## src/rtl/ddr5_ref_pkg.sv

```systemverilog
// ddr5_ref_pkg: types and default timings shared by the refresh executor,
// its timer and the refresh generator.
//   ref_e        - refresh request kind carried on ref_type
//   cmd_op_e     - command opcode driven on cmd_op
//   exec_state_e - executor FSM state
package ddr5_ref_pkg;

   typedef enum logic [1:0] {
      RefAb  = 2'd0,
      RefPb  = 2'd1,
      RefSb  = 2'd2,
      RefFgr = 2'd3
   } ref_e;

   typedef enum logic [1:0] {
      OpPreab = 2'd0,
      OpRefab = 2'd1,
      OpRefpb = 2'd2,
      OpRefsb = 2'd3
   } cmd_op_e;

   typedef enum logic [2:0] {
      StIdle,
      StBlock,
      StPre,
      StWaitRp,
      StRef,
      StTrfc
   } exec_state_e;

   localparam int unsigned TRP_DFLT     = 30;
   localparam int unsigned TRFC_AB_DFLT = 350;
   localparam int unsigned TRFC_PB_DFLT = 160;
   localparam int unsigned TRFC_SB_DFLT = 120;

   // FGR never reaches the command port; it maps to REFab only to keep the
   // function total.
   function automatic cmd_op_e ref_to_op(ref_e t);
      unique case (t)
         RefPb:   return OpRefpb;
         RefSb:   return OpRefsb;
         default: return OpRefab;
      endcase
   endfunction

endpackage

```

## src/rtl/ddr5_ref_timer.sv

```systemverilog
// ddr5_ref_timer: loadable down-counter used for the tRP and tRFC waits.
//   clk, rst_n  - clock, asynchronous active-low reset
//   load_i      - load load_val_i this cycle
//   load_val_i  - value to load
//   expire_o    - counter reaches zero at the coming edge (count <= 1)
module ddr5_ref_timer #(
   parameter int unsigned Width = 16
) (
   input  logic             clk,
   input  logic             rst_n,
   input  logic             load_i,
   input  logic [Width-1:0] load_val_i,
   output logic             expire_o
);

   logic [Width-1:0] cnt_q, cnt_d;

   always_comb begin
      cnt_d = cnt_q;
      if (load_i) begin
         cnt_d = load_val_i;
      end else if (cnt_q != '0) begin
         cnt_d = cnt_q - Width'(1);
      end
   end

   always_ff @(posedge clk or negedge rst_n) begin
      if (!rst_n) cnt_q <= '0;
      else        cnt_q <= cnt_d;
   end

   // Looking one count ahead makes a load of N-1 span exactly N cycles
   // from the loading handshake to the following state.
   assign expire_o = (cnt_q <= Width'(1));

endmodule

```

## src/rtl/ddr5_refresh_executor.sv

```systemverilog
// ddr5_refresh_executor: turns refresh requests into PREab/REF command
// sequences and blocks the target rank until tRFC has elapsed.
//   ref_req_*          - request handshake from the refresh generator
//   rank_banks_open    - per-rank "any bank open", selects the PREab path
//   sched_pending      - per-rank queued traffic (postponement only)
//   block_rank         - rank is owned by refresh, no ACT/RD/WR
//   cmd_*              - command port toward the arbiter
//   busy, cnt_*        - status and event counters (wrap at 2^32)
// Optional: DDR5_REF_POSTPONE_EN enables per-rank REFab postponement debt.
module ddr5_refresh_executor
   import ddr5_ref_pkg::*;
#(
   parameter int unsigned NUM_RANKS    = 2,
   parameter int unsigned tRP          = TRP_DFLT,
   parameter int unsigned tRFC_AB      = TRFC_AB_DFLT,
   parameter int unsigned tRFC_PB      = TRFC_PB_DFLT,
   parameter int unsigned tRFC_SB      = TRFC_SB_DFLT,
   parameter int unsigned MAX_POSTPONE = 4
) (
   input  logic                 clk,
   input  logic                 rst_n,
   input  logic                 ref_req_valid,
   output logic                 ref_req_ready,
   input  logic [1:0]           ref_type,
   input  logic [4:0]           ref_bank,
   input  logic [2:0]           ref_bg,
   input  logic                 ref_rank,
   input  logic [NUM_RANKS-1:0] rank_banks_open,
   input  logic [NUM_RANKS-1:0] sched_pending,
   output logic [NUM_RANKS-1:0] block_rank,
   output logic                 cmd_valid,
   input  logic                 cmd_ready,
   output logic [1:0]           cmd_op,
   output logic                 cmd_rank,
   output logic [4:0]           cmd_bank,
   output logic [2:0]           cmd_bg,
   output logic                 busy,
   output logic [31:0]          cnt_ref_issued,
   output logic [31:0]          cnt_fgr_dropped
);

   localparam logic [15:0] TrpLd   = 16'(tRP - 1);
   localparam logic [15:0] TrfcAb  = 16'(tRFC_AB - 1);
   localparam logic [15:0] TrfcPb  = 16'(tRFC_PB - 1);
   localparam logic [15:0] TrfcSb  = 16'(tRFC_SB - 1);

   exec_state_e state_q, state_d;
   ref_e        job_type_q, job_type_d;
   logic        job_rank_q, job_rank_d;
   logic [4:0]  job_bank_q, job_bank_d;
   logic [2:0]  job_bg_q, job_bg_d;
   logic [31:0] cnt_ref_q, cnt_ref_d;
   logic [31:0] cnt_fgr_q, cnt_fgr_d;

   logic        tmr_load, tmr_expire;
   logic [15:0] tmr_val;

   logic        force_vld;   // a debt-forced REFab takes this IDLE cycle
   logic        force_rank;
   logic        defer_req;   // current request would be postponed

`ifdef DDR5_REF_POSTPONE_EN
   localparam int unsigned DebtW = $clog2(MAX_POSTPONE + 1);
   localparam logic [DebtW-1:0] DebtMax = DebtW'(MAX_POSTPONE);

   logic [DebtW-1:0] debt_q [NUM_RANKS];
   logic [DebtW-1:0] debt_d [NUM_RANKS];
   logic             defer_acc, refab_hs;

   // Descending scan so the lowest-index eligible rank wins.
   always_comb begin
      force_vld  = 1'b0;
      force_rank = 1'b0;
      for (int r = NUM_RANKS - 1; r >= 0; r--) begin
         if (debt_q[r] != '0 && (!sched_pending[r] || debt_q[r] == DebtMax)) begin
            force_vld  = 1'b1;
            force_rank = 1'(r);
         end
      end
   end

   assign defer_req = (ref_e'(ref_type) == RefAb) && sched_pending[ref_rank] &&
                      (debt_q[ref_rank] < DebtMax);
   assign defer_acc = (state_q == StIdle) && !force_vld && ref_req_valid && defer_req;
   assign refab_hs  = (state_q == StRef) && cmd_ready && (job_type_q == RefAb);

   always_comb begin
      for (int r = 0; r < NUM_RANKS; r++) debt_d[r] = debt_q[r];
      if (defer_acc) debt_d[ref_rank] = debt_q[ref_rank] + DebtW'(1);
      if (refab_hs && debt_q[job_rank_q] != '0) begin
         debt_d[job_rank_q] = debt_q[job_rank_q] - DebtW'(1);
      end
   end

   always_ff @(posedge clk or negedge rst_n) begin
      if (!rst_n) begin
         for (int r = 0; r < NUM_RANKS; r++) debt_q[r] <= '0;
      end else begin
         for (int r = 0; r < NUM_RANKS; r++) debt_q[r] <= debt_d[r];
      end
   end
`else
   logic unused_cfg;
   assign unused_cfg = ^{sched_pending, 32'(MAX_POSTPONE)};
   assign force_vld  = 1'b0;
   assign force_rank = 1'b0;
   assign defer_req  = 1'b0;
`endif

   always_comb begin
      state_d       = state_q;
      job_type_d    = job_type_q;
      job_rank_d    = job_rank_q;
      job_bank_d    = job_bank_q;
      job_bg_d      = job_bg_q;
      cnt_ref_d     = cnt_ref_q;
      cnt_fgr_d     = cnt_fgr_q;
      tmr_load      = 1'b0;
      tmr_val       = '0;
      ref_req_ready = 1'b0;
      cmd_valid     = 1'b0;
      cmd_op        = OpPreab;
      cmd_rank      = 1'b0;
      cmd_bank      = '0;
      cmd_bg        = '0;

      unique case (state_q)
         StIdle: begin
            if (force_vld) begin
               job_type_d = RefAb;
               job_rank_d = force_rank;
               job_bank_d = '0;
               job_bg_d   = '0;
               state_d    = StBlock;
            end else begin
               ref_req_ready = 1'b1;
               if (ref_req_valid) begin
                  if (ref_e'(ref_type) == RefFgr) begin
                     cnt_fgr_d = cnt_fgr_q + 32'd1;
                  end else if (!defer_req) begin
                     job_type_d = ref_e'(ref_type);
                     job_rank_d = ref_rank;
                     job_bank_d = ref_bank;
                     job_bg_d   = ref_bg;
                     state_d    = StBlock;
                  end
               end
            end
         end
         StBlock: begin
            state_d = rank_banks_open[job_rank_q] ? StPre : StRef;
         end
         StPre: begin
            cmd_valid = 1'b1;
            cmd_op    = OpPreab;
            cmd_rank  = job_rank_q;
            if (cmd_ready) begin
               tmr_load = 1'b1;
               tmr_val  = TrpLd;
               state_d  = StWaitRp;
            end
         end
         StWaitRp: begin
            if (tmr_expire) state_d = StRef;
         end
         StRef: begin
            cmd_valid = 1'b1;
            cmd_op    = ref_to_op(job_type_q);
            cmd_rank  = job_rank_q;
            if (job_type_q != RefAb) begin
               cmd_bank = job_bank_q;
               cmd_bg   = job_bg_q;
            end
            if (cmd_ready) begin
               cnt_ref_d = cnt_ref_q + 32'd1;
               tmr_load  = 1'b1;
               unique case (job_type_q)
                  RefPb:   tmr_val = TrfcPb;
                  RefSb:   tmr_val = TrfcSb;
                  default: tmr_val = TrfcAb;
               endcase
               state_d = StTrfc;
            end
         end
         StTrfc: begin
            if (tmr_expire) state_d = StIdle;
         end
         default: state_d = StIdle;
      endcase
   end

   always_comb begin
      block_rank = '0;
      if (state_q != StIdle) block_rank[job_rank_q] = 1'b1;
   end

   assign busy            = (state_q != StIdle);
   assign cnt_ref_issued  = cnt_ref_q;
   assign cnt_fgr_dropped = cnt_fgr_q;

   always_ff @(posedge clk or negedge rst_n) begin
      if (!rst_n) begin
         state_q    <= StIdle;
         job_type_q <= RefAb;
         job_rank_q <= 1'b0;
         job_bank_q <= '0;
         job_bg_q   <= '0;
         cnt_ref_q  <= '0;
         cnt_fgr_q  <= '0;
      end else begin
         state_q    <= state_d;
         job_type_q <= job_type_d;
         job_rank_q <= job_rank_d;
         job_bank_q <= job_bank_d;
         job_bg_q   <= job_bg_d;
         cnt_ref_q  <= cnt_ref_d;
         cnt_fgr_q  <= cnt_fgr_d;
      end
   end

   ddr5_ref_timer #(
      .Width (16)
   ) u_timer (
      .clk        (clk),
      .rst_n      (rst_n),
      .load_i     (tmr_load),
      .load_val_i (tmr_val),
      .expire_o   (tmr_expire)
   );

endmodule

```

## config.mk

```make
export PLATFORM = asap7
export DESIGN_NAME = ddr5_refresh_executor
export DESIGN_NICKNAME = d
export VERILOG_FILES = /design/src/rtl/ddr5_ref_pkg.sv /design/src/rtl/ddr5_ref_timer.sv /design/src/rtl/ddr5_refresh_executor.sv
export SDC_FILE = /design/constraint.sdc
export NUM_CORES = 1
export LEC_CHECK = 0
export ABC_AREA = 1
export BUFFER_PORTS_ARGS = -buffer_cell BUFx2_ASAP7_75t_R
export CORE_ASPECT_RATIO = 2
export CORE_MARGIN = 0.75
export CORE_UTILIZATION = 45
export CORNER = WC
export CTS_CLUSTER_DIAMETER = 8
export DETAILED_ROUTE_END_ITERATION = 8
export GPL_TIMING_DRIVEN = 0
export PLACE_DENSITY = 0.74
export SLEW_MARGIN = 5
export SYNTH_ARGS = -nofsm -noshare
export SYNTH_HDL_FRONTEND = slang
export SYNTH_HIERARCHICAL = 1
export SYNTH_MINIMUM_KEEP_SIZE = 0
export SYNTH_SLANG_ARGS = --single-unit
```

## constraint.sdc

```tcl
# times in ps, capacitances in fF
create_clock -name clk -period 1180 [get_ports clk]
set_input_delay 118 -clock clk [delete_from_list [all_inputs] [get_ports clk]]
set_output_delay 118 -clock clk [all_outputs]
set_load 0.5 [all_outputs]
```

## asap7_excerpts/config.mk

```make
# From asap7/config.mk (excerpt)
# The design's config.mk overrides what is set with ?=.
export DONT_USE_CELLS          = *x1p*_ASAP7* *xp*_ASAP7*
export DONT_USE_CELLS          += SDF* ICG*
export IO_PLACER_H             ?= M4
export IO_PLACER_V             ?= M5
export PLACE_DENSITY ?= 0.60
export MIN_ROUTING_LAYER       ?= M2
export MIN_CLK_ROUTING_LAYER   ?= M4
export MAX_ROUTING_LAYER       ?= M7
```

## asap7_excerpts/tech.lef

```lef
# From asap7/lef/asap7_tech_1x_201209.lef (excerpt)
LAYER M2
  TYPE ROUTING ;
  DIRECTION HORIZONTAL ;
  WIDTH 0.018 ;
  PITCH 0.045 0.036 ;
END M2
LAYER M3
  TYPE ROUTING ;
  DIRECTION VERTICAL ;
  PITCH 0.036 ;
  WIDTH 0.018 ;
END M3
LAYER M4
  TYPE ROUTING ;
  DIRECTION HORIZONTAL ;
  PITCH 0.048 ;
  WIDTH 0.024 ;
END M4
LAYER M5
  TYPE ROUTING ;
  DIRECTION VERTICAL ;
  PITCH 0.048 ;
  WIDTH 0.024 ;
END M5
LAYER M6
  TYPE ROUTING ;
  DIRECTION HORIZONTAL ;
  PITCH 0.064 ;
  WIDTH 0.032 ;
END M6
LAYER M7
  TYPE ROUTING ;
  DIRECTION VERTICAL ;
  PITCH 0.064 ;
  WIDTH 0.032 ;
  TYPE ROUTING ;
  DIRECTION VERTICAL ;
END M7
# From asap7/lef/asap7sc7p5t_28_R_1x_220121a.lef (excerpt)
SITE asap7sc7p5t
  CLASS CORE ;
  SIZE 0.054 BY 0.270 ;
END asap7sc7p5t
```

## asap7_excerpts/setRC.tcl

```tcl
# From asap7/setRC.tcl (excerpt)
# Resistance in kohm and capacitance in fF, per um of wire. Final timing uses extracted values instead.
set_layer_rc -layer M2 -resistance 4.62311E-02 -capacitance 1.84542E-01
set_layer_rc -layer M3 -resistance 3.63251E-02 -capacitance 1.53955E-01
set_layer_rc -layer M4 -resistance 2.03083E-02 -capacitance 1.89434E-01
set_layer_rc -layer M5 -resistance 1.93005E-02 -capacitance 1.71593E-01
set_layer_rc -layer M6 -resistance 1.18619E-02 -capacitance 1.76146E-01
set_layer_rc -layer M7 -resistance 1.25311E-02 -capacitance 1.47030E-01
set_wire_rc -signal -resistance 3.23151E-02 -capacitance 1.73323E-01
set_wire_rc -clock -resistance 5.13971E-02 -capacitance 1.44549E-01
```

## asap7_excerpts/cells.lib

```liberty
/* Parts of the Liberty data used for synthesis and timing (excerpt, values as in the source).
   Cells: for some kinds of gate, the type with the most instances after synthesis of the first run.
   Some cells of the worst setup path after synthesis of the first run are included. Delay tables
   are given for some arcs of that path. All files have the units and conditions of the first. Other
   cells, attributes and tables are omitted. */
/* asap7/lib/NLDM/asap7sc7p5t_INVBUF_RVT_SS_nldm_220122.lib.gz */
library (asap7sc7p5t_INVBUF_RVT_SS_nldm_211120) {
  delay_model : table_lookup;
  capacitive_load_unit (1,ff);
  leakage_power_unit : "1pW";
  time_unit : "1ps";
  voltage_unit : "1V";
  nom_temperature : 100;
  nom_voltage : 0.63;
  operating_conditions (PVT_0P63V_100C) {
    process : 1;
    temperature : 100;
    voltage : 0.63;
  }
  cell (INVx1_ASAP7_75t_R) {
    area : 0.04374;
    leakage_power () {
      value : 707.158;
    }
    pin (Y) {
      direction : output;
      function : "!A";
    }
    pin (A) {
      direction : input;
      capacitance : 0.578766;
      rise_capacitance : 0.578766;
      fall_capacitance : 0.578112;
    }
  }
}
/* asap7/lib/NLDM/asap7sc7p5t_SEQ_RVT_SS_nldm_220123.lib */
library (asap7sc7p5t_SEQ_RVT_SS_nldm_220123) {
  cell (DFFASRHQNx1_ASAP7_75t_R) {
    area : 0.37908;
    leakage_power () {
      value : 4004.39;
    }
    pin (QN) {
      direction : output;
      function : "IQN";
    }
    pin (CLK) {
      direction : input;
      capacitance : 0.433982;
      rise_capacitance : 0.433982;
      fall_capacitance : 0.433396;
    }
    pin (D) {
      direction : input;
      capacitance : 0.527811;
      rise_capacitance : 0.527811;
      fall_capacitance : 0.521693;
    }
    pin (RESETN) {
      direction : input;
      capacitance : 0.704025;
      rise_capacitance : 0.704025;
      fall_capacitance : 0.701066;
    }
    pin (SETN) {
      direction : input;
      capacitance : 1.02641;
      rise_capacitance : 1.02641;
      fall_capacitance : 1.0259;
    }
    ff (IQN,IQNN) {
      clear : "!SETN";
      clocked_on : "CLK";
      next_state : "!D";
      preset : "!RESETN";
    }
  }
}
/* asap7/lib/NLDM/asap7sc7p5t_SIMPLE_RVT_SS_nldm_211120.lib.gz */
library (asap7sc7p5t_SIMPLE_RVT_SS_nldm_211120) {
  lu_table_template (delay_template_7x7_x1) {
    variable_1 : input_net_transition;
    variable_2 : total_output_net_capacitance;
  }
  cell (AND2x2_ASAP7_75t_R) {
    area : 0.08748;
    pin (Y) {
      direction : output;
      function : "(A * B)";
      timing () {
        related_pin : "B";
        timing_sense : positive_unate;
        timing_type : combinational;
        cell_fall (delay_template_7x7_x1) {
          index_1 ("5, 10, 20, 40, 80, 160, 320");
          index_2 ("1.44, 2.88, 5.76, 11.52, 23.04, 46.08, 92.16");
          values ( \
            "28.4799, 33.1928, 41.1152, 55.6228, 83.7529, 139.663, 251.243", \
            "30.1334, 34.8366, 42.7967, 57.3146, 85.4659, 141.352, 252.937", \
            "33.7086, 38.4094, 46.3877, 60.9097, 89.1309, 145.002, 256.54", \
            "40.9098, 45.5245, 53.4123, 67.8477, 96.0312, 151.862, 263.44", \
            "52.0512, 57.0897, 65.2995, 79.9126, 107.983, 163.351, 274.894", \
            "67.3305, 72.7524, 81.4372, 96.4364, 124.595, 180.207, 290.629", \
            "87.5312, 93.6967, 103.125, 118.586, 147.11, 203.057, 314.595" \
          );
        }
      }
    }
    pin (A) {
      direction : input;
      capacitance : 0.447496;
      rise_capacitance : 0.447496;
      fall_capacitance : 0.437154;
    }
    pin (B) {
      direction : input;
      capacitance : 0.490388;
      rise_capacitance : 0.489888;
      fall_capacitance : 0.490388;
    }
  }
  cell (NAND2x1_ASAP7_75t_R) {
    area : 0.08748;
    leakage_power () {
      value : 1019.9;
    }
    pin (Y) {
      direction : output;
      function : "(!A) + (!B)";
    }
    pin (A) {
      direction : input;
      capacitance : 0.924899;
      rise_capacitance : 0.924899;
      fall_capacitance : 0.89242;
    }
    pin (B) {
      direction : input;
      capacitance : 0.924444;
      rise_capacitance : 0.924352;
      fall_capacitance : 0.924444;
    }
  }
  cell (NOR2x1_ASAP7_75t_R) {
    area : 0.08748;
    leakage_power () {
      value : 1352.53;
    }
    pin (Y) {
      direction : output;
      function : "(!A * !B)";
    }
    pin (A) {
      direction : input;
      capacitance : 0.940205;
      rise_capacitance : 0.913092;
      fall_capacitance : 0.940205;
    }
    pin (B) {
      direction : input;
      capacitance : 0.955654;
      rise_capacitance : 0.955654;
      fall_capacitance : 0.953931;
    }
  }
  cell (NOR2x2_ASAP7_75t_R) {
    area : 0.1458;
    pin (Y) {
      direction : output;
      function : "(!A * !B)";
      timing () {
        related_pin : "B";
        timing_sense : negative_unate;
        timing_type : combinational;
        cell_fall (delay_template_7x7_x1) {
          index_1 ("5, 10, 20, 40, 80, 160, 320");
          index_2 ("1.44, 2.88, 5.76, 11.52, 23.04, 46.08, 92.16");
          values ( \
            "10.3059, 13.9895, 21.1008, 35.1225, 63.0514, 118.84, 230.519", \
            "12.0117, 15.7406, 22.9417, 36.9486, 64.8714, 120.69, 232.24", \
            "15.6109, 19.4243, 26.5561, 40.7421, 68.6444, 124.404, 235.833", \
            "20.764, 25.9905, 34.0992, 48.1849, 76.2921, 132.044, 243.336", \
            "28.0662, 35.3628, 46.5631, 63.4651, 91.5749, 147.092, 258.34", \
            "38.5984, 48.7032, 64.3616, 87.7314, 122.444, 178.716, 288.761", \
            "54.1154, 67.5355, 89.3344, 121.215, 169.709, 239.811, 352.845" \
          );
        }
      }
    }
    pin (A) {
      direction : input;
      capacitance : 1.81013;
      rise_capacitance : 1.75854;
      fall_capacitance : 1.81013;
    }
    pin (B) {
      direction : input;
      capacitance : 1.92722;
      rise_capacitance : 1.92722;
      fall_capacitance : 1.9247;
    }
  }
  cell (XOR2x2_ASAP7_75t_R) {
    area : 0.16038;
    leakage_power () {
      value : 3291.53;
    }
    pin (Y) {
      direction : output;
      function : "(A * !B) + (!A * B)";
    }
    pin (A) {
      direction : input;
      capacitance : 0.847255;
      rise_capacitance : 0.783507;
      fall_capacitance : 0.847255;
    }
    pin (B) {
      direction : input;
      capacitance : 0.901156;
      rise_capacitance : 0.901156;
      fall_capacitance : 0.893152;
    }
  }
}
```

* Word-level counts from Yosys, hierarchy flattened
Cells that the tools add are included.
** Cells by class
- Magnitude comparators :: 3
- Bitwise logic cells :: 1
- Reductions and logical operators :: 11
- $add $sub $neg :: 3
- Multiplexer cells :: 30
- Eq/ne operators :: 14
** Operators with widths (number)
- adder 32 x 1 -> 32 bit, second input constant :: 2
- one-hot mux 9 bit (2 select lines) :: 2
- 2-to-1 mux 16 bit :: 2
- 2-to-1 mux 3 bit :: 9
- one-hot mux 3 bit (6 select lines) :: 1
- <= comparator 16 x 1 -> 1 bit, second input constant :: 1
- nonzero test 16 bit :: 1
- subtractor 16 x 1 -> 16 bit, second input constant :: 1
- 2-to-1 mux 5 bit :: 3
- inequality test 2 bit, second input constant :: 6
- 2-to-1 mux 9 bit :: 1
- 2-to-1 mux 1 bit :: 8
- equality test 3 x 2 -> 1 bit, second input constant :: 2
- equality test 3 bit, second input constant :: 2
- AND reduction 3 bit :: 2
- AND reduction 6 bit :: 1
- equality test 2 bit, second input constant :: 2
- 2-to-1 mux 2 bit :: 2
- one-hot mux 2 bit (2 select lines) :: 1
- nonzero test 2 bit :: 2
- equality test 3 x 1 -> 1 bit, second input constant :: 1
- zero test 3 bit :: 1
- nonzero test 3 bit :: 1
- equality test 2 x 1 -> 1 bit, second input constant :: 1
- other kinds (7) :: 7
** Storage, ports and cells
- Flip-flop bits (word level) :: 94
- Input port bits :: 19
- Word-level logic and storage cells :: 70

* Longest topological paths before layout
Gate-level depths: netlist of the first run.
- Word-level depth :: 5
- Gate-level depth with buffers :: 11

* Cells and area by module
Netlist of the first run, hierarchy kept.
** Modules (own cells, without submodules)
- ddr5_refresh_executor :: area an instance 75.874 um^2, cells an instance 563, instances 1, sequential area each 29.568 um^2
- ddr5_ref_timer :: area an instance 19.945 um^2, cells an instance 148, instances 1, sequential area each 6.065 um^2

* Worst setup path before layout of the first run
OpenSTA, ideal clock, no wires.
- Path type :: reg-to-reg
- From :: register state_q[0]
- To :: register u_timer.cnt_q[7]
- Data arrival time :: 512.0 ps
- Buffers on the path :: 2
- Stages on the path, launching flop included :: 11
- Path slack :: 632.4 ps
- Clock period less this slack :: 547.6 ps
- Data required time :: 1144.4 ps
- Cells stage by stage :: DFFASRHQNx1 -> NAND2x2 -> NOR2x2 -> INVx1 -> NAND2x2 -> AND2x2 -> INVx1 -> BUFx6f -> BUFx3 -> OAI22x1 -> NOR2x1
** Between the ends
- Word-level cells in the longest chain between the ends :: 4
- Elaborated cells between the ends (all ways) :: 7
- Classes of those cells :: eq/ne: 2; mux: 3; reduce/logical: 2
** Ends and longest elaborated chain
- from (decl) :: line ddr5_refresh_executor.sv:47 : exec_state_e state_q, state_d;
- from (signal assigned) :: line ddr5_refresh_executor.sv:203 : state_q <= StIdle;
- from (signal assigned) :: line ddr5_refresh_executor.sv:211 : state_q <= state_d;
- equality test 3 bit or equality test 3 x 2 -> 1 bit (tied branches) :: line ddr5_refresh_executor.sv:127 : unique case (state_q)
- OR reduction 2 bit (no source line) *
- 2-to-1 mux 1 bit *
- net tmr_load :: line ddr5_refresh_executor.sv:55 : logic tmr_load, tmr_expire;
- 2-to-1 mux 16 bit or nonzero test 2 bit (tied branches)
- to (signal assigned) :: line ddr5_ref_timer.sv:29 : else cnt_q <= cnt_d;
- to (decl) :: line ddr5_ref_timer.sv:16 : logic [Width-1:0] cnt_q, cnt_d;
The timed path passes the listed nets; every way through them passes the cells marked *.
A chain may end at the register's enable or synchronous reset.

* Final worst setup path of the first run
- From :: register state_q[0]
- To :: output port cmd_bg[2]
** Between the ends
- Word-level cells in the longest chain between the ends :: 2
** Ends and longest elaborated chain
- equality test 3 bit :: line ddr5_refresh_executor.sv:127
- 2-to-1 mux 3 bit :: line ddr5_refresh_executor.sv:127
- to (decl) :: line ddr5_refresh_executor.sv:36 : output logic [2:0] cmd_bg,
Every way passes these cells.

* Cells and area after synthesis of the first run, for the excerpt's cell types
** Instances and area
- NOR2x1 :: number 153, total area 13.384 um^2
- INVx1 :: number 111, total area 4.855 um^2
- NAND2x1 :: number 96, total area 8.398 um^2
- DFFASRHQNx1 :: number 94, total area 35.634 um^2
- XOR2x2 :: number 57, total area 9.142 um^2
- AND2x2 :: number 26, total area 2.274 um^2
- NOR2x2 :: number 9, total area 1.312 um^2
- types not in the excerpt (24) :: number 165, total area 20.820 um^2
- all cells :: number 711, total area 95.820 um^2

* Cell delays on the worst setup path before layout of the first run
OpenSTA, ideal clock, no wires.
** Launch
- Path type :: reg-to-reg
- Clock arrival at the launching flip-flop :: 0.0 ps
** Arcs
- DFFASRHQNx1 :: pins CLK -> QN, edge in and out rise -> fall, slew at the input 0.0 ps, fanout 4, load capacitance 5.66 fF, cell delay 121.9 ps, arrival at the output 121.9 ps
- NAND2x2 :: pins B -> Y, edge in and out fall -> rise, slew at the input 86.0 ps, fanout 5, load capacitance 6.81 fF, cell delay 58.1 ps, arrival at the output 179.9 ps
- NOR2x2 :: pins B -> Y, edge in and out rise -> fall, slew at the input 70.1 ps, fanout 6, load capacitance 4.89 fF, cell delay 40.3 ps, arrival at the output 220.3 ps
- INVx1 :: pins A -> Y, edge in and out fall -> rise, slew at the input 41.5 ps, fanout 3, load capacitance 3.35 fF, cell delay 40.4 ps, arrival at the output 260.7 ps
- NAND2x2 :: pins B -> Y, edge in and out rise -> fall, slew at the input 55.7 ps, fanout 4, load capacitance 2.36 fF, cell delay 23.5 ps, arrival at the output 284.2 ps
- AND2x2 :: pins B -> Y, edge in and out fall -> fall, slew at the input 27.6 ps, fanout 9, load capacitance 6.30 fF, cell delay 50.4 ps, arrival at the output 334.6 ps
- INVx1 :: pins A -> Y, edge in and out fall -> rise, slew at the input 38.6 ps, fanout 3, load capacitance 3.81 fF, cell delay 42.3 ps, arrival at the output 376.9 ps
- BUFx6f :: pins A -> Y, edge in and out rise -> rise, slew at the input 61.1 ps, fanout 10, load capacitance 5.50 fF, cell delay 41.1 ps, arrival at the output 418.0 ps
- BUFx3 :: pins A -> Y, edge in and out rise -> rise, slew at the input 20.9 ps, fanout 10, load capacitance 10.23 fF, cell delay 47.7 ps, arrival at the output 465.7 ps
- OAI22x1 :: pins A1 -> Y, edge in and out rise -> fall, slew at the input 54.2 ps, fanout 1, load capacitance 0.94 fF, cell delay 27.4 ps, arrival at the output 493.1 ps
- NOR2x1 :: pins A -> Y, edge in and out fall -> rise, slew at the input 29.6 ps, fanout 1, load capacitance 0.53 fF, cell delay 18.9 ps, arrival at the output 512.0 ps
** At the end point
- Data arrival time :: 512.0 ps
- Data required time :: 1144.4 ps
- Path slack :: 632.4 ps

==> key figures, run 1 <==
Status
  – Status: finished clean

Layout
  – Core Util, Final: 54.1%
  – Area Growth Syn to Fin: 18.8%
  – Share of final-layout standard cells stronger than drive strength 1: 27.9%
  – NumNets Final: 937
  – Design Area, Final: 114 sq um
  – Number of antenna cells inserted: 0

Placed design
  – Final weighted congestion of routability-driven global placement: 0.552
  – HPWL after DPL: 1390 microns
  – Area after DPL: 112 sq um
  – Count of port buffers added during placement: 96

Setup path
  – Depth of the worst register-to-register path: 10
  – Reg2reg end: u_timer/cnt_q[5]$_DFFE_PN0P_
  – Kind of launch point of the worst setup path: flip-flop
  – Arrival time at the worst endpoint: 532 ps
  – Endpoint type of the worst setup path: primary output
  – Start of the worst register-to-register path: state_q[0]$_DFFE_PN0P_
  – Required time reported for the critical path endpoint: 1062 ps
  – Reg-to-reg setup timing slack: 578 ps
  – Critical-path maximum fanout: 8
  – Class of the most critical setup path: flip-flop to primary output

Die
  – Number of primary I/O pins: 99
  – Area enclosed by the die boundary: 262 sq um
  – Die boundary height: 22.1 microns
  – Number of rows created at floorplan: 76
  – Die boundary width: 11.8 microns
  – Starting density of the core: 45.5%
  – Core footprint: 211 sq um

GRT
  – GRT Residual Overflow: 0
  – Largest net degree at the start of global routing: 43
  – Via count of the first global-routing pass: 6106
  – Wire length of the first global-routing pass: 2830 microns
  – Total Routing Usage GR: 8.48%

Pwr
  – IR drop worst, VDD: 1.00 mV
  – Leak: 1140 nW
  – Post-layout power: 0.260 mW
  – Total power density per cell area: 2290 nW/um^2

Clocking
  – Total of hold buffers inserted after clock tree synthesis: 0
  – Clock buffers created by TritonCTS: 9
  – Clock transition at the registers of the reported paths: 40 ps
  – Post-CTS Setup Repair Bufs: 0
  – Clock sink count: 94
  – H-Tree Level Count: 3
  – Root buf cell: BUFx4
  – Buffers from clock root to sink, at most: 2
  – Clock latency of the later-clocked register in the worst-skew pair: 100 ps
  – TritonCTS clock tree: done
  – Number of gates given a new drive strength after cts: 0

Yosys
  – Synth async-reset ratio: 100%
  – Portion of synthesized cell area occupied by the leading cell type: 37.2%
  – Mean cell area of the mapped netlist: 0.135 sq um
  – Ranking of synthesized cells by area: DFFASRHQNx1, NOR2x1, XOR2x2, NAND2x1, NAND3x1
  – Seq/Total Area, Yosys: 37.2%
  – #FFs+latches synth: 94
  – Yosys warning total: 33
  – Instance count of the mapped netlist: 711
  – Commonest register cell after synthesis: DFFASRHQNx1
  – Library cell occupying the most area in the post-synthesis netlist: DFFASRHQNx1
  – Synth Cell Area: 95.8 sq um
  – Count of unique library cells instantiated by Yosys: 31

Timing
  – Final total negative setup slack: 0 ps
  – Final worst path period share: 55.1%
  – Slew Limit Fails: 0
  – Peak Freq: 1540 MHz
  – Setup violations, final: 0
  – Final Hold Violating Endpoints: 0
  – Worst clock skew on the final layout: 7.96 ps
  – Unrepaired setup endpoints after global routing: no
  – Remaining max-slew budget at the tightest pin: 56.6%
  – Worst slew pin tran: 139 ps
  – Minimum clock period: 650 ps
  – Final Hold Slack: 16.9 ps

Routing
  – Final routed wirelength across all metal layers: 1730 microns
  – Count of unresolved DRC violations after routing: 0
  – Total number of vias: 6110
  – Count of TritonRoute iterations in the first routing pass: 3
  – Via-to-Cell Ratio: 5.69
  – Number of DRC violations after detailed-routing iteration 0: 104
  – Antenna Violating Nets Remaining: 0
  – Average wire per cell in the routed design: 1.61 microns

Job
  – Max-capacitance violation count: 0

Worst hold path
  – Worst Hold Class: input pin to asynchronous set/reset pin
registers in the layout, summed over array words and instances, names as in the netlist:
signal           count
cnt_fgr_dropped     32
cnt_ref_issued      32
job_bank_q           5
job_bg_q             3
job_rank_q           1
job_type_q           2
state_q              3
u_timer/cnt_q       16
routing by layer:
metal / vias up / track usage [%] / wire length (microns)
M1: 2452 / - / -
M2: 3364 / 19.3 / 689
M3: 237 / 17.0 / 864
M4: 57 / 3.13 / 122
M5: 0 / 2.33 / 49
M6: 0 / 0 / 0
M7: - / 0 / 0
stage by stage:
stage | setup WS (ps) | instances
floorplan | 632 | 809
global placement | 584 | 1057
detailed placement | 580 | 1059
CTS | 525 | 1073
global route | 503 | 1073
finish | 530 | 1073
report_power, final:
part	total, mW	leakage [nW]	switching [mW]	internal [mW]
logic	0.122	898	0.0668	0.0541
clock network	0.0411	25.9	0.0244	0.0167
registers	0.0973	220	0.0166	0.0805
how the worst max path moves through the flow:
| stage | from | to |
|---|---|---|
| 2_1_floorplan | state_q[0]$_DFFE_PN0P_ | u_timer/cnt_q[7]$_DFFE_PN0P_ |
| 3_3_place_gp | state_q[0]$_DFFE_PN0P_ | u_timer/cnt_q[5]$_DFFE_PN0P_ |
| 3_5_place_dp | state_q[0]$_DFFE_PN0P_ | u_timer/cnt_q[5]$_DFFE_PN0P_ |
| 4_1_cts | state_q[0]$_DFFE_PN0P_ | cmd_bank[0] |
| 5_1_grt | state_q[0]$_DFFE_PN0P_ | cmd_bg[2] |
| 6_report | state_q[0]$_DFFE_PN0P_ | cmd_bg[2] |
layout make-up:
| type | count | area, sq um |
|---|---|---|
| Tie cell | 101 | 4.42 |
| Clock inverter | 3 | 0.233 |
| Timing Repair Buffer | 98 | 7.80 |
| Tap cell | 152 | 4.43 |
| Sequential cell | 94 | 35.6 |
| Buffer | 9 | 0.933 |
| Clock buffer | 11 | 1.30 |
| Multi-Input combinational cell | 492 | 54.1 |
| Inverter | 113 | 4.99 |
| Fill cell | 1163 | 96.7 |
cells by family (layout without fill, tap and decap cells):
family	Yosys count	count (layout)	share of synthesized area, %
compound gates	71	71	8.31
xor+xnor	60	60	10.0
buf+inv	122	234	6.18
flops	94	94	37.2
other cells	3	101	0.137
simple gates	361	361	38.1
critical path: stages, from the launching register on:
cell,delay [ps]
DFFASRHQNx1,137
NAND2x2,61
NOR2x2,45
INVx1,43
AO21x1,34
BUFx2,54
NOR2x1,26
BUFx2,33
layout by cell type, fill, tap and decap left out, drive strengths merged:
| cell type | Yosys | final |
|---|---|---|
| OA21 | 14 | 14 |
| OAI21 | 17 | 17 |
| NAND2 | 108 | 108 |
| TIELO | 1 | 7 |
| BUF | 9 | 118 |
| NOR3 | 10 | 10 |
| OR2 | 9 | 9 |
| OR3 | 2 | 2 |
| NAND3 | 34 | 34 |
| AND3 | 9 | 9 |
| XOR2 | 57 | 57 |
| INV | 113 | 116 |
| AO21 | 11 | 11 |
| TIEHI | 2 | 94 |
| AOI211 | 2 | 2 |
| DFFASRHQN | 94 | 94 |
| AND4 | 1 | 1 |
| XNOR2 | 3 | 3 |
| AOI21 | 24 | 24 |
| OAI22 | 3 | 3 |
| AND2 | 26 | 26 |
| NOR2 | 162 | 162 |
cell usage after synthesis, types with 11 or more instances:
cell / count
INVx1: 111
NAND2x2: 12
XOR2x2: 57
AO21x1: 11
OA21x2: 14
AOI21x1: 24
AND2x2: 26
NAND3x1: 31
NAND2x1: 96
OAI21x1: 17
NOR2x1: 153
DFFASRHQNx1: 94
(Power assumes the default switching activity.)
==> run 2, diff against run 1 <==
==> constraint.sdc (replaced) <==
# times in ps, capacitances in fF
create_clock -name clk -period 610 [get_ports clk]
set_input_delay 61 -clock clk [delete_from_list [all_inputs] [get_ports clk]]
set_output_delay 61 -clock clk [all_outputs]
set_load 0.5 [all_outputs]
==> run 2 against run 1 <==
  * Utilization rose by 0.45 points
  * Count of clock-buffer cells in the layout unchanged
  * Sequential cell count is the same
  * Cell count is 1.2% higher
  * Die area stayed put
  * Via count grew 0.98%
  * Clock skew rose by 0.66 ps
  * Critical endpoint is now u_timer/cnt_q[5]$_DFFE_PN0P_
==> key figures, run 2 (synthesized netlist as in run 1, its figures left out) <==
Status
  – Status: finished clean

Routing
  – Total number of vias: 6170
  – Antenna Violating Nets Remaining: 0
  – Topmost layer with routed signal wires: M5
  – Average wire per cell in the routed design: 1.60 microns
  – Via-to-Cell Ratio: 5.68
  – M4 layer wire length in the routed design: 125 microns
  – Final routed wirelength across all metal layers: 1740 microns
  – Sum of routed wire segments on M2: 693 microns
  – M3 Wirelength: 866 microns
  – Count of TritonRoute iterations in the first routing pass: 3
  – Number of DRC violations after detailed-routing iteration 0: 109
  – Count of unresolved DRC violations after routing: 0

Timing
  – Remaining max-slew budget at the tightest pin: 56.8%
  – Slew Limit Fails: 0
  – Worst clock skew on the final layout: 8.63 ps
  – Peak Freq: 1710 MHz
  – Final worst path period share: 95.7%
  – Minimum clock period: 584 ps
  – Worst slew pin tran: 138 ps
  – Final total negative setup slack: 0 ps
  – Final Hold Slack: 16.1 ps
  – Setup violations, final: 0
  – Unrepaired setup endpoints after global routing: no
  – Final Hold Violating Endpoints: 0

Worst hold path
  – Worst Hold Class: input pin to flip-flop
  – Hold path depth: 3

Die
  – Number of rows created at floorplan: 76
  – Die boundary width: 11.8 microns
  – Area enclosed by the die boundary: 262 sq um
  – Starting density of the core: 45.5%
  – Number of primary I/O pins: 99
  – Core footprint: 211 sq um
  – Die boundary height: 22.1 microns

Setup path
  – Largest stage delay on the critical path: 125 ps
  – Critical-path maximum fanout: 10
  – Endpoint type of the worst setup path: flip-flop
  – Required time reported for the critical path endpoint: 678 ps
  – Class of the most critical setup path: flip-flop to flip-flop
  – Depth of the worst register-to-register path: 10
  – Cell chain of the critical path: NAND2x2 > NOR2x2 > INVx1 > NAND2x2 > AND2x2 > INVx1 > BUFx6f > BUFx3 > OAI21x1 > AOI21x1
  – Library cell contributing the largest single delay on the critical path: DFFASRHQNx1
  – Kind of launch point of the worst setup path: flip-flop
  – Arrival time at the worst endpoint: 652 ps

Clocking
  – Buffers from clock root to sink, at most: 2
  – Clock sink count: 94
  – TritonCTS clock tree: done
  – Root buf cell: BUFx4
  – H-Tree Level Count: 3
  – Clock buffers created by TritonCTS: 9
  – Clock transition at the registers of the reported paths: 41 ps
  – Clock latency of the later-clocked register in the worst-skew pair: 100 ps

Placed design
  – Final weighted congestion of routability-driven global placement: 0.552
  – Count of port buffers added during placement: 96
  – HPWL after DPL: 1390 microns

GRT
  – Via count of the first global-routing pass: 6156
  – GRT Residual Overflow: 0
  – Wire length of the first global-routing pass: 2850 microns
  – Largest net degree at the start of global routing: 43
  – Total Routing Usage GR: 8.53%

Layout
  – Most frequent cells in the layout: NOR2x1, BUFx2, INVx1
  – NumNets Final: 950
  – Most common cell after layout, fill and taps aside: NOR2x1
  – Share of final-layout standard cells stronger than drive strength 1: 28.9%
  – Number of fill cells in the layout: 1157
  – Area Growth Syn to Fin: 19.8%
  – Number of antenna cells inserted: 0

Pwr
  – IR drop worst, VDD: 1.94 mV
  – Total power density per cell area: 4390 nW/um^2
  – Leak: 1160 nW

Job
  – Max-capacitance violation count: 0
## run 2: cell types whose count changed in the layout (fill, tap and decap cells not counted)
cell   before  now
BUFx2      99  112
## run 2: layer usage
| layer | vias up | global-route usage (%) |
|---|---|---|
| M7 | - | 0 |
| M6 | 0 | 0 |
| M5 | 0 | 2.33 |
| M4 | 55 | 3.24 |
| M3 | 243 | 17.1 |
| M2 | 3394 | 19.3 |
| M1 | 2478 | - |
## run 2: report_power, final
part	switching (mW)	leakage (nW)	internal, mW
registers	0.0315	220	0.156
clock network	0.0474	25.9	0.0322
logic	0.130	911	0.106
total	0.209	1160	0.294
## run 2: timing repair
| item | in CTS | in global routing |
|---|---|---|
| setup buffers | 0 | 1 |
| endpoints found under the setup margin | 0 | 12 |
| gates resized for setup | 0 | 0 |
| endpoints found under the hold margin | 27 | 0 |
| hold buffers | 12 | 0 |
## run 2: area by class of cell
cell class	count	area [sq um]	share of cell area, %
buffer	9	0.933	0.813
clock buffer	11	1.30	1.13
clock inverter	3	0.233	0.203
inverter	113	4.99	4.34
multi-input combinational	492	54.1	47.1
sequential	94	35.6	31.0
tap	152	4.43	3.86
tie	101	4.42	3.85
timing repair buffer	111	8.75	7.62
## run 2: final timing paths
kind,from,end,slack [ps]
hold reg to reg,cnt_fgr_dropped[1]$_DFFE_PN0P_,cnt_fgr_dropped[1]$_DFFE_PN0P_,94
min in group asynchronous,rst_n,cnt_ref_issued[21]$_DFFE_PN0P_,22
setup / recovery,state_q[0]$_DFFE_PN0P_,u_timer/cnt_q[5]$_DFFE_PN0P_,26
max in group asynchronous,rst_n,cnt_fgr_dropped[26]$_DFFE_PN0P_,487
hold / removal,ref_bank[0],job_bank_q[0]$_DFFE_PN0P_,16
setup reg to reg,state_q[0]$_DFFE_PN0P_,u_timer/cnt_q[5]$_DFFE_PN0P_,26
## run 2: worst max-delay path, delay by kind of cell (launching register included)
kind | cells | cell delay (ps)
buffers and inverters | 4 | 192
and+or+nand+nor | 4 | 183
DFF | 1 | 125
AOI/OAI and AO/OA | 2 | 51
## run 2: through the flow
step | util, % | power [mW] | std cells | setup slack (ps) | cell area, sq um
finish | 54.5 | 0.504 | 1086 | 26.4 | 115
global route | 54.5 | 0.525 | 1086 | 1.49 | 115
global placement | 53.0 | 0.423 | 1057 | 13.7 | 112
floorplan | - | 0.381 | 809 | 62.4 | 100
detailed placement | 53.4 | 0.427 | 1059 | 10.3 | 112
CTS | 54.5 | 0.506 | 1085 | 6.60 | 115
==> run 3, diff against run 2 <==
--- a/config.mk
+++ b/config.mk
@@ -9,12 +9,13 @@
 export BUFFER_PORTS_ARGS = -buffer_cell BUFx2_ASAP7_75t_R
 export CORE_ASPECT_RATIO = 2
 export CORE_MARGIN = 0.75
-export CORE_UTILIZATION = 45
+export CORE_UTILIZATION = 53
 export CORNER = WC
 export CTS_CLUSTER_DIAMETER = 8
+export CTS_CLUSTER_SIZE = 10
 export DETAILED_ROUTE_END_ITERATION = 8
 export GPL_TIMING_DRIVEN = 0
-export PLACE_DENSITY = 0.74
+export PLACE_DENSITY = 0.87
 export SLEW_MARGIN = 5
 export SYNTH_ARGS = -nofsm -noshare
 export SYNTH_HDL_FRONTEND = slang
==> constraint.sdc (replaced) <==
# times in ps, capacitances in fF
create_clock -name clk -period 480 [get_ports clk]
set_input_delay 48 -clock clk [delete_from_list [all_inputs] [get_ports clk]]
set_output_delay 48 -clock clk [all_outputs]
set_load 0.5 [all_outputs]
==> run 3 against run 2 <==
  * Sequential power increased by 27%
  * Cell count barely moved
  * Power rose by 32%
  * Critical path depth decreased by 2
  * Via count increased by 3.3%
  * Register-to-register slack worse by 9 ps
  * Worst setup slack lost 11 ps
  * Combinational power increased by 34%
  * First-iteration DRC count fell by 36%
  * Utilization rose by 11 points
  * Non-clock buffer count increased by 11
==> key figures, run 3 (synthesized netlist as in run 1, its figures left out) <==
Worst hold path
  – Worst Hold Class: input pin to flip-flop
  – Hold worst-path end: state_q[2]$_DFFE_PN0P_
  – Hold_sp: rank_banks_open[1]
  – Hold path depth: 4

Timing
  – Worst clock skew on the final layout: 9.16 ps
  – Final worst path period share: 96.8%
  – Minimum clock period: 465 ps
  – Worst slew pin tran: 145 ps
  – Remaining max-slew budget at the tightest pin: 54.7%
  – Peak Freq: 2150 MHz
  – Crit path setup slack, layout: 15.3 ps
  – Setup violations, final: 0
  – Final total negative setup slack: 0 ps
  – Final Hold Slack: 3.85 ps
  – Final Hold Violating Endpoints: 0
  – Slew Limit Fails: 0

Pwr
  – Leak: 1190 nW
  – IR drop worst, VDD: 2.83 mV
  – P_int: 0.388 mW
  – Logic pwr share: 47.8%
  – Clock network fraction of total power: 16.5%
  – Switching power share of the total: 41.5%
  – Net switching power of the design: 0.276 mW
  – Sequential share of power: 35.7%
  – Post-layout power: 0.666 mW
  – Total power density per cell area: 5720 nW/um^2

GRT
  – Total Routing Usage GR: 9.59%
  – Largest net degree at the start of global routing: 38
  – Via count of the first global-routing pass: 6317
  – Wire length of the first global-routing pass: 2820 microns
  – GRT Residual Overflow: 0

Layout
  – Area Growth Syn to Fin: 21.4%
  – NumNets Final: 961
  – Share of final-layout standard cells stronger than drive strength 1: 30.3%
  – Number of fill cells in the layout: 893
  – Design Area, Final: 116 sq um
  – Most common cell after layout, fill and taps aside: NOR2x1
  – Number of antenna cells inserted: 0
  – Most frequent cells in the layout: NOR2x1, BUFx2, INVx1

Routing
  – Count of TritonRoute iterations in the first routing pass: 3
  – Number of DRC violations after detailed-routing iteration 0: 70
  – Via-to-Cell Ratio: 5.86
  – Antenna Violating Nets Remaining: 0
  – Final routed wirelength across all metal layers: 1700 microns
  – Average wire per cell in the routed design: 1.57 microns
  – Total number of vias: 6371
  – Count of unresolved DRC violations after routing: 0

Clocking
  – H-Tree Level Count: 3
  – Clock sink count: 94
  – TritonCTS clock tree: done
  – Clock buffers created by TritonCTS: 9
  – Clock transition at the registers of the reported paths: 41 ps
  – Clock latency of the later-clocked register in the worst-skew pair: 98 ps
  – Root buf cell: BUFx4
  – Buffers from clock root to sink, at most: 2

Setup path
  – Arrival time at the worst endpoint: 417 ps
  – Largest stage delay on the critical path: 99 ps
  – Kind of launch point of the worst setup path: flip-flop
  – Start of the worst register-to-register path: state_q[0]$_DFFE_PN0P_
  – Critical-path maximum fanout: 8
  – Crit path buffers/inverters: 4
  – Library cell contributing the largest single delay on the critical path: DFFASRHQNx1
  – Cell occurring most often along the worst timing path: BUFx6f
  – Cell chain of the critical path: BUFx6f > NAND2x2 > NOR2x2 > INVx3 > AO21x1 > BUFx6f > NOR2x1 > BUFx2
  – Endpoint type of the worst setup path: primary output
  – Class of the most critical setup path: flip-flop to primary output
  – Required time reported for the critical path endpoint: 432 ps
  – Depth of the worst register-to-register path: 6
  – Reg-to-reg setup timing slack: 18 ps
  – Reg2reg end: cnt_fgr_dropped[27]$_DFFE_PN0P_
  – CP delay by family, top: buffers and inverters
  – Crit path from: state_q[1]$_DFFE_PN0P_

Job
  – Max-capacitance violation count: 0

Placed design
  – Count of port buffers added during placement: 96
  – Final weighted congestion of routability-driven global placement: 0.578
  – Pre-CTS setup slack: -34.4 ps
  – HPWL after DPL: 1360 microns
  – Area after DPL: 112 sq um

Die
  – Area enclosed by the die boundary: 226 sq um
  – Number of primary I/O pins: 99
  – Die boundary width: 11.0 microns
  – Core footprint: 179 sq um
  – Die boundary height: 20.5 microns
  – Number of rows created at floorplan: 70
  – Starting density of the core: 53.6%

Status
  – Status: finished clean
[run 3: changes by cell type in the layout (fill, tap and decap cells not counted), sizes merged]
cell / before / now
BUF: 131 / 143
INV: 116 / 117
[run 3: what timing repair did]
item / in CTS / in global routing
setup buffers: 3 / 3
setup endpoints to repair: 27 / 21
hold buffers: 11 / 6
gates resized for setup: 3 / 3
pin swaps: 2 / 0
endpoints found under the hold margin: 45 / 6
[run 3: worst max path at each step]
stage / endpoint / slack, ps / depth (start not counted)
after floorplan: u_timer/cnt_q[8]$_DFFE_PN0P_ / 0.09 / 10
after global placement: u_timer/cnt_q[8]$_DFFE_PN0P_ / -28 / 10
after detailed placement: u_timer/cnt_q[8]$_DFFE_PN0P_ / -34 / 10
after CTS: cmd_bg[0] / 5 / 8
after global routing: cmd_bank[0] / -2 / 8
final: cmd_bank[0] / 15 / 8
[run 3: area by class of cell]
type | instances | area [sq um] | share of cell area, %
multi-input combinational | 492 | 54.5 | 46.8
tie | 101 | 4.42 | 3.80
timing repair buffer | 122 | 9.70 | 8.34
inverter | 113 | 5.04 | 4.34
clock inverter | 4 | 0.335 | 0.288
tap | 140 | 4.08 | 3.51
clock buffer | 12 | 1.47 | 1.27
buffer | 9 | 1.18 | 1.02
sequential | 94 | 35.6 | 30.6
[run 3: per-layer routing]
| metal | part of all wire, % | up-vias | wire length [microns] | global-route usage, % |
|---|---|---|---|---|
| M5 | 3.5 | 0 | 60 | 2.99 |
| M2 | 35 | 3474 | 599 | 20.3 |
| M7 | 0 | - | 0 | 0 |
| M4 | 8.6 | 66 | 147 | 2.84 |
| M1 | - | 2499 | - | - |
| M6 | 0 | 0 | 0 | 0 |
| M3 | 53 | 332 | 894 | 20.5 |
[run 3: worst reg2reg max path, stage by stage, from the launching register on]
cell and delay (ps):
DFFASRHQNx1 115, BUFx2 57, NAND3x2 36, NOR2x2 36
NAND2x1 81, NOR3x1 54, XOR2x2 57
[run 3: through the flow]
| step | util, % | instances |
|---|---|---|
| floorplan | - | 809 |
| global placement | 62.4 | 1045 |
| detailed placement | 63.0 | 1048 |
| CTS | 64.6 | 1078 |
| global route | 65.1 | 1087 |
| finish | 65.1 | 1087 |
[run 3: power by group through the flow]
| stage | registers (mW) | clock network, mW | logic, mW |
|---|---|---|---|
| finish | 0.237 | 0.110 | 0.318 |
| global route | 0.240 | 0.117 | 0.335 |
| CTS | 0.237 | 0.111 | 0.312 |
| detailed placement | 0.243 | 0 | 0.304 |
| global placement | 0.243 | 0 | 0.296 |
| floorplan | 0.239 | 0 | 0.250 |
